File: src/rtl/seq_cmd_arbiter_pkg.sv
// Shared types and constants for the sequencer command arbiter.
package seq_arb_pkg;

  localparam int unsigned CMD_W  = 2;
  localparam int unsigned HOLD_W = 4;
  localparam int unsigned CNT_W  = 8;

  typedef enum logic [CMD_W-1:0] {
    CMD_NOP        = 2'b00,
    CMD_RESTART    = 2'b01,
    CMD_PAUSE      = 2'b10,
    CMD_GOTO_THIRD = 2'b11
  } cmd_e;

  typedef enum logic [1:0] {
    ST_IDLE  = 2'd0,
    ST_DRIVE = 2'd1,
    ST_ACK   = 2'd2
  } state_e;

  // Level combination presented to the sequencer control inputs
  typedef struct packed {
    logic restart;
    logic pause;
    logic goto_third;
  } ctrl_t;

  // Map a command onto sequencer control levels
  function automatic ctrl_t decode_cmd(input cmd_e cmd);
    ctrl_t c;
    c = '0;
    case (cmd)
      CMD_RESTART:    c.restart = 1'b1;
      CMD_PAUSE:      c.pause   = 1'b1;
      CMD_GOTO_THIRD: begin
        c.restart    = 1'b1;
        c.goto_third = 1'b1;
      end
      default:        c = '0;
    endcase
    return c;
  endfunction

endpackage

File: src/rtl/seq_cmd_arbiter_if.sv
// Requester handshake and sequencer control bundle.
// Optional cmd_count member present only with SEQ_ARB_COUNT_EN.
interface seq_cmd_arbiter_if;
  import seq_arb_pkg::*;

  logic                req0;
  logic [CMD_W-1:0]    cmd0;
  logic                ack0;
  logic                req1;
  logic [CMD_W-1:0]    cmd1;
  logic                ack1;
  logic                restart;
  logic                pause;
  logic                goto_third;
  logic                busy;
  logic                grant_id;
`ifdef SEQ_ARB_COUNT_EN
  logic [CNT_W-1:0]    cmd_count;
`endif

  // Arbiter side
  modport slave (
    input  req0, cmd0, req1, cmd1,
    output ack0, ack1, restart, pause, goto_third, busy, grant_id
`ifdef SEQ_ARB_COUNT_EN
    , output cmd_count
`endif
  );

  // Requester / observer side
  modport master (
    output req0, cmd0, req1, cmd1,
    input  ack0, ack1, restart, pause, goto_third, busy, grant_id
`ifdef SEQ_ARB_COUNT_EN
    , input cmd_count
`endif
  );

endinterface

File: src/rtl/seq_cmd_arbiter_rr_arb2.sv
// Two-way round-robin arbiter; last_grant is held by the parent.
module rr_arb2 (
  input  logic req0,
  input  logic req1,
  input  logic last_grant,
  output logic valid,
  output logic winner
);

  // On a tie the requester that did not win last time gets the grant
  always_comb begin
    valid  = req0 | req1;
    winner = (req0 & req1) ? ~last_grant : req1;
  end

endmodule

File: src/rtl/seq_cmd_arbiter.sv
// Command controller driving the three-bit sequencer control lines.
// Two requesters, round-robin arbitration, fixed-length control pulses.
// Optional feature macro: SEQ_ARB_COUNT_EN (adds the cmd_count counter).
module seq_cmd_arbiter
  import seq_arb_pkg::*;
#(
  parameter int unsigned HOLD_CYCLES  = 1,
  parameter int unsigned PAUSE_CYCLES = 2
) (
  input  logic             clk,
  input  logic             rst_n,
  seq_cmd_arbiter_if.slave bus
);

  localparam logic [1:0] S_IDLE  = ST_IDLE;
  localparam logic [1:0] S_DRIVE = ST_DRIVE;
  localparam logic [1:0] S_ACK   = ST_ACK;

  logic [1:0]        state_q, state_d;
  logic [HOLD_W-1:0] hold_cnt_q, hold_cnt_d;
  cmd_e              cmd_q, cmd_d;
  ctrl_t             ctrl_q, ctrl_d;
  logic              ack0_q, ack0_d;
  logic              ack1_q, ack1_d;
  logic              busy_q, busy_d;
  logic              grant_id_q, grant_id_d;
  logic              last_grant_q, last_grant_d;
`ifdef SEQ_ARB_COUNT_EN
  logic [CNT_W-1:0]  cmd_count_q, cmd_count_d;
`endif

  logic arb_valid;
  logic arb_winner;
  cmd_e win_cmd;

  rr_arb2 u_rr_arb2 (
    .req0       (bus.req0),
    .req1       (bus.req1),
    .last_grant (last_grant_q),
    .valid      (arb_valid),
    .winner     (arb_winner)
  );

  // Hold length loaded when a command is granted
  function automatic logic [HOLD_W-1:0] hold_load(input cmd_e cmd);
    return (cmd == CMD_PAUSE) ? HOLD_W'(PAUSE_CYCLES) : HOLD_W'(HOLD_CYCLES);
  endfunction

  // Select the winning requester's command
  always_comb begin
    win_cmd = arb_winner ? cmd_e'(bus.cmd1) : cmd_e'(bus.cmd0);
  end

  // Next-state and registered-output decode
  always_comb begin
    state_d      = state_q;
    hold_cnt_d   = hold_cnt_q;
    cmd_d        = cmd_q;
    ctrl_d       = '0;
    ack0_d       = 1'b0;
    ack1_d       = 1'b0;
    grant_id_d   = grant_id_q;
    last_grant_d = last_grant_q;
`ifdef SEQ_ARB_COUNT_EN
    cmd_count_d  = cmd_count_q;
`endif

    case (state_q)
      S_IDLE: begin
        if (arb_valid) begin
          cmd_d        = win_cmd;
          grant_id_d   = arb_winner;
          last_grant_d = arb_winner;
          if (win_cmd == CMD_NOP) begin
            state_d = S_ACK;
            ack0_d  = ~arb_winner;
            ack1_d  = arb_winner;
          end else begin
            state_d    = S_DRIVE;
            hold_cnt_d = hold_load(win_cmd);
            ctrl_d     = decode_cmd(win_cmd);
          end
        end
      end

      S_DRIVE: begin
        if (hold_cnt_q <= HOLD_W'(1)) begin
          // Last hold cycle is ending: release the lines and acknowledge
          state_d    = S_ACK;
          hold_cnt_d = '0;
          ack0_d     = ~grant_id_q;
          ack1_d     = grant_id_q;
`ifdef SEQ_ARB_COUNT_EN
          cmd_count_d = cmd_count_q + CNT_W'(1);
`endif
        end else begin
          hold_cnt_d = hold_cnt_q - HOLD_W'(1);
          ctrl_d     = decode_cmd(cmd_q);
        end
      end

      S_ACK: begin
        state_d = S_IDLE;
      end

      default: begin
        state_d = S_IDLE;
      end
    endcase

    busy_d = (state_d != S_IDLE);
  end

  // State and output registers
  always_ff @(posedge clk or negedge rst_n) begin
    if (!rst_n) begin
      state_q      <= S_IDLE;
      hold_cnt_q   <= '0;
      cmd_q        <= CMD_NOP;
      ctrl_q       <= '0;
      ack0_q       <= 1'b0;
      ack1_q       <= 1'b0;
      busy_q       <= 1'b0;
      grant_id_q   <= 1'b0;
      last_grant_q <= 1'b1;
    end else begin
      state_q      <= state_d;
      hold_cnt_q   <= hold_cnt_d;
      cmd_q        <= cmd_d;
      ctrl_q       <= ctrl_d;
      ack0_q       <= ack0_d;
      ack1_q       <= ack1_d;
      busy_q       <= busy_d;
      grant_id_q   <= grant_id_d;
      last_grant_q <= last_grant_d;
    end
  end

`ifdef SEQ_ARB_COUNT_EN
  // Count of acknowledged non-NOP commands, wraps naturally
  always_ff @(posedge clk or negedge rst_n) begin
    if (!rst_n) begin
      cmd_count_q <= '0;
    end else begin
      cmd_count_q <= cmd_count_d;
    end
  end

  assign bus.cmd_count = cmd_count_q;
`endif

  assign bus.restart    = ctrl_q.restart;
  assign bus.pause      = ctrl_q.pause;
  assign bus.goto_third = ctrl_q.goto_third;
  assign bus.ack0       = ack0_q;
  assign bus.ack1       = ack1_q;
  assign bus.busy       = busy_q;
  assign bus.grant_id   = grant_id_q;

endmodule

File: src/flat_wrapper.sv
// flat-port wrapper written by rule: the top's interface ports become plain ports
module seq_cmd_arbiter_flat import seq_arb_pkg::*;
#(
  parameter int unsigned HOLD_CYCLES  = 1,
  parameter int unsigned PAUSE_CYCLES = 2
)
  (clk, rst_n, bus_req0, bus_cmd0, bus_req1, bus_cmd1, bus_ack0, bus_ack1, bus_restart, bus_pause, bus_goto_third, bus_busy, bus_grant_id);
  seq_cmd_arbiter_if bus_i ();
  input  logic clk;
  input  logic rst_n;
  input wire logic [$bits(bus_i.req0)-1:0] bus_req0;
  input wire logic [$bits(bus_i.cmd0)-1:0] bus_cmd0;
  input wire logic [$bits(bus_i.req1)-1:0] bus_req1;
  input wire logic [$bits(bus_i.cmd1)-1:0] bus_cmd1;
  output wire logic [$bits(bus_i.ack0)-1:0] bus_ack0;
  output wire logic [$bits(bus_i.ack1)-1:0] bus_ack1;
  output wire logic [$bits(bus_i.restart)-1:0] bus_restart;
  output wire logic [$bits(bus_i.pause)-1:0] bus_pause;
  output wire logic [$bits(bus_i.goto_third)-1:0] bus_goto_third;
  output wire logic [$bits(bus_i.busy)-1:0] bus_busy;
  output wire logic [$bits(bus_i.grant_id)-1:0] bus_grant_id;
  assign bus_i.req0 = bus_req0;
  assign bus_i.cmd0 = bus_cmd0;
  assign bus_i.req1 = bus_req1;
  assign bus_i.cmd1 = bus_cmd1;
  assign bus_ack0 = bus_i.ack0;
  assign bus_ack1 = bus_i.ack1;
  assign bus_restart = bus_i.restart;
  assign bus_pause = bus_i.pause;
  assign bus_goto_third = bus_i.goto_third;
  assign bus_busy = bus_i.busy;
  assign bus_grant_id = bus_i.grant_id;
  seq_cmd_arbiter #(.HOLD_CYCLES(HOLD_CYCLES), .PAUSE_CYCLES(PAUSE_CYCLES)) u_core (.clk(clk), .rst_n(rst_n), .bus(bus_i));
endmodule
File: config.mk
export PLATFORM = asap7
export DESIGN_NAME = seq_cmd_arbiter_flat
export DESIGN_NICKNAME = d
export VERILOG_FILES = /design/src/rtl/seq_cmd_arbiter_pkg.sv /design/src/rtl/seq_cmd_arbiter_if.sv /design/src/rtl/seq_cmd_arbiter_rr_arb2.sv /design/src/rtl/seq_cmd_arbiter.sv /design/src/flat_wrapper.sv
export SDC_FILE = /design/constraint.sdc
export NUM_CORES = 1
export LEC_CHECK = 0
export ABC_CLOCK_PERIOD_IN_PS = 200
export BUFFER_PORTS_ARGS = -buffer_cell BUFx2_ASAP7_75t_R
export CAP_MARGIN = 20
export CORE_MARGIN = 3
export CORE_UTILIZATION = 40
export CORNER = TC
export DETAILED_ROUTE_END_ITERATION = 7
export SYNTH_ARGS = -nofsm -noshare
export SYNTH_HDL_FRONTEND = slang
export SYNTH_SLANG_ARGS = --single-unit
File: constraint.sdc
# times in ps, capacitances in fF
create_clock -name clk -period 200 [get_ports clk]
set_input_delay 20 -clock clk [delete_from_list [all_inputs] [get_ports clk]]
set_output_delay 20 -clock clk [all_outputs]
set_load 3 [all_outputs]
==> results.yml <==
synthesis:
  synth_cell_type_count: 22
  synthXorXnorAreaFrac: 0
  synth_fa_ha_area_frac: 0
  ys_seq_elements: 16
  synth_compound_area_frac: 0.2623
  syn-cell-area_um2: 11.90
  synthSimpleGateAreaFrac: 0.1483
  yosysSeqAreaShare: 0.5098
  synth_comb_area_leader: "compound AO/OA/AOI/OAI gates"
  yosysWarningCount: 1
  postSynthAreaPerCell_um2: 0.1469
  synthCells: 81
timing:
  slew_viol_final: 0
  report.final.hold_viol_count: 0
  relSlewSlack: 0.7966
  setup_ws_ps: -15.70
  max_freq_mhz: 4636
  period_share: 1.078
  tns_ps: -74.03
  hold-worst-slack_ps: 7.237
  worstMarginPinSlew_ps: 65.10
  finalCriticalPeriod_ps: 215.7
  finalSetupViolCount: 11
  rsz0062_at_grt: "yes"
  finClkSkew_ps: 3.639
critical_path:
  critPathMaxFanout: 5
  arrival_ps: 243
  criticalPathCategory: "flop to flop"
  cp-end-kind: "flop"
  crit_path_start: "u_core.state_q[0]$_DFF_PN0_"
  timing.rr.start: "u_core.state_q[0]$_DFF_PN0_"
  crit_path_start_kind: "flop"
  worstPathRequired_ps: 227
final_layout:
  diodes: 0
  top_register: "u_core.hold_cnt_q"
  area_growth_pct: 38.48
  fin_area_um2: 16.48
  drive_above_1_share: 0.4109
  reg_top3: "u_core.hold_cnt_q x4, u_core.cmd_q x2, u_core.state_q x2"
  largest_reg_flops: 4
  nets: 138
run:
  maxCapViolations: 0
floorplanning:
  core_area_um2: 27.70
  io_pins: 15
  rows: 19
  die_y_um: 11.45
  die_area_um2: 131.2
  initial_core_util: 0.4295
  dieWidth_um: 11.45
outcome:
  violations: "negative setup slack"
  status: "finished with violations"
route:
  ant_nets: 0
  drt_iter0_drc: 16
  drc_errors: 0
  routed-via-count: 845
  routed_wl_um: 245
  wire_per_inst_um: 1.467
  via_per_inst: 5.060
  drtPass1Iterations: 3
clocking:
  clockBufferDepth: 2
  clk_pin_slew_ps: 29
  tritoncts: "done"
  cts_root_buffer: "BUFx2"
  insertion_delay_ps: 44
  htree_levels: 1
  numClockSinks: 16
  cts_buffers: 3
placed_design:
  portBuffers: 14
  dp_hpwl_um: 202.4
  place_congestion: 0.4847
  post_dp_cell_area_um2: 15.53
global_routing:
  grt_pass1_vias: 834
  grt_max_degree: 16
  grt_use_total: 0.02273
  grt_overflow: 0
  grt_pass1_wl_um: 394
power:
  ir_worst_vdd_v: 0.01385
  powerDensity_mw_per_mm2: 29140
  leakage_nw: 11.14
hold_path:
  hp-class: "input pin to async pin"
==> routing by layer <==
metal | routed length (um) | track usage | up-vias
M1 | - | - | 352
M2 | 88 | 0.04410 | 441
M4 | 35 | 0.01754 | 6
M3 | 112 | 0.04274 | 46
M5 | 8 | 0.007196 | 0
M6 | 0 | 0 | 0
M7 | 0 | 0 | -
==> where the power goes <==
group          internal, mW  switching (mW)  total (mW)
sequential            0.139          0.0347       0.173
combinational         0.123           0.122       0.245
clock                0.0321          0.0299      0.0620
==> worst max-delay path, cell delays in order, from the launching register on <==
cell and delay (ps):
DFFASRHQNx1 84, OR3x2 53, OAI21x1 15, AO21x1 19
AO221x2 27
==> cell families (layout without fill, tap and decap cells) <==
logic type	Yosys count	count (layout)
and+or+nand+nor	18	18
other	1	16
buffers and inverters	18	51
DFF	16	16
AOI/OAI and AO/OA	28	28
==> cells in the final DEF, fill, tap and decap left out <==
cell         Yosys  layout
AND2x2           3       2
AND2x4           1       2
AND3x1           3       2
AND3x2           0       1
AO21x1           7       6
AO21x2           0       1
AO221x2          1       1
AO32x1           5       5
AOI211x1         1       1
AOI21x1          4       4
BUFx2            0      21
BUFx3            0      11
BUFx4f           0       1
BUFx8            0       1
DFFASRHQNx1     16      16
INVx1           16      15
INVx2            1       2
NAND2x1          3       3
NAND2x2          1       1
NOR2x1           4       3
NOR2x2           0       1
NOR3x1           1       1
OA211x2          3       3
OA21x2           3       3
OAI21x1          4       4
OR2x2            1       1
OR3x2            0       1
TIEHIx1          1      16
==> final timing paths <==
check / to / slack, ps / cells after the start
max: u_core.hold_cnt_q[1]$_DFFE_PN0P_ / -16 / 4
max in group asynchronous: u_core.hold_cnt_q[3]$_DFFE_PN0P_ / 134 / 5
min in group clk: u_core.bus.ack0$_DFF_PN0_ / 16 / 3
min: u_core.last_grant_q$_DFFE_PN1P_ / 7 / 4
min reg2reg: u_core.bus.grant_id$_DFFE_PN0P_ / 60 / 1
max reg2reg: u_core.hold_cnt_q[1]$_DFFE_PN0P_ / -16 / 4
==> per-stage QoR <==
step / worst slack [ps] / power, mW / util / cells
floorplan: -11.87 / 0.3360 / - / 96
global placement: -10.60 / 0.4058 / 0.5605 / 158
detailed placement: -12.85 / 0.4088 / 0.5605 / 158
CTS: -15.38 / 0.4745 / 0.5884 / 167
global route: -22.28 / 0.4999 / 0.5947 / 167
finish: -15.70 / 0.4801 / 0.5947 / 167
==> synth_stat cells <==
library cell   n  share of area
AND2x4         1          0.012
AND2x2         3          0.022
NOR3x1         1          0.013
AND3x1         3          0.022
AO21x1         7          0.051
OA211x2        3          0.029
OR2x2          1         0.0074
OR3x1          1         0.0074
NAND2x2        1          0.012
AOI21x1        4          0.039
TIEHIx1        1         0.0037
NAND2x1        3          0.022
AOI211x1       1          0.015
OAI21x1        4          0.039
BUFx6f         1          0.012
DFFASRHQNx1   16           0.51
AO32x1         5          0.049
OA21x2         3          0.026
INVx2          1         0.0049
NOR2x1         4          0.029
AO221x2        1          0.013
INVx1         16          0.059
==> cell type report <==
class | count | area [um2]
tie cells | 16 | 0.6998
fillers | 166 | 11.23
repair buffers | 30 | 2.391
clock buffers | 4 | 0.3937
multi-input cells | 46 | 5.045
well taps | 38 | 1.108
flip-flops and latches | 16 | 6.065
inverters | 17 | 0.7727
==> timing repair <==
action,in CTS,in global routing
pin swaps,5,2
hold buffers,4,0
setup endpoints to repair,11,12
setup buffers,1,0
gates resized for setup,0,5
hold endpoints to repair,16,0
Note: power is estimated with default switching activity, not from simulation.
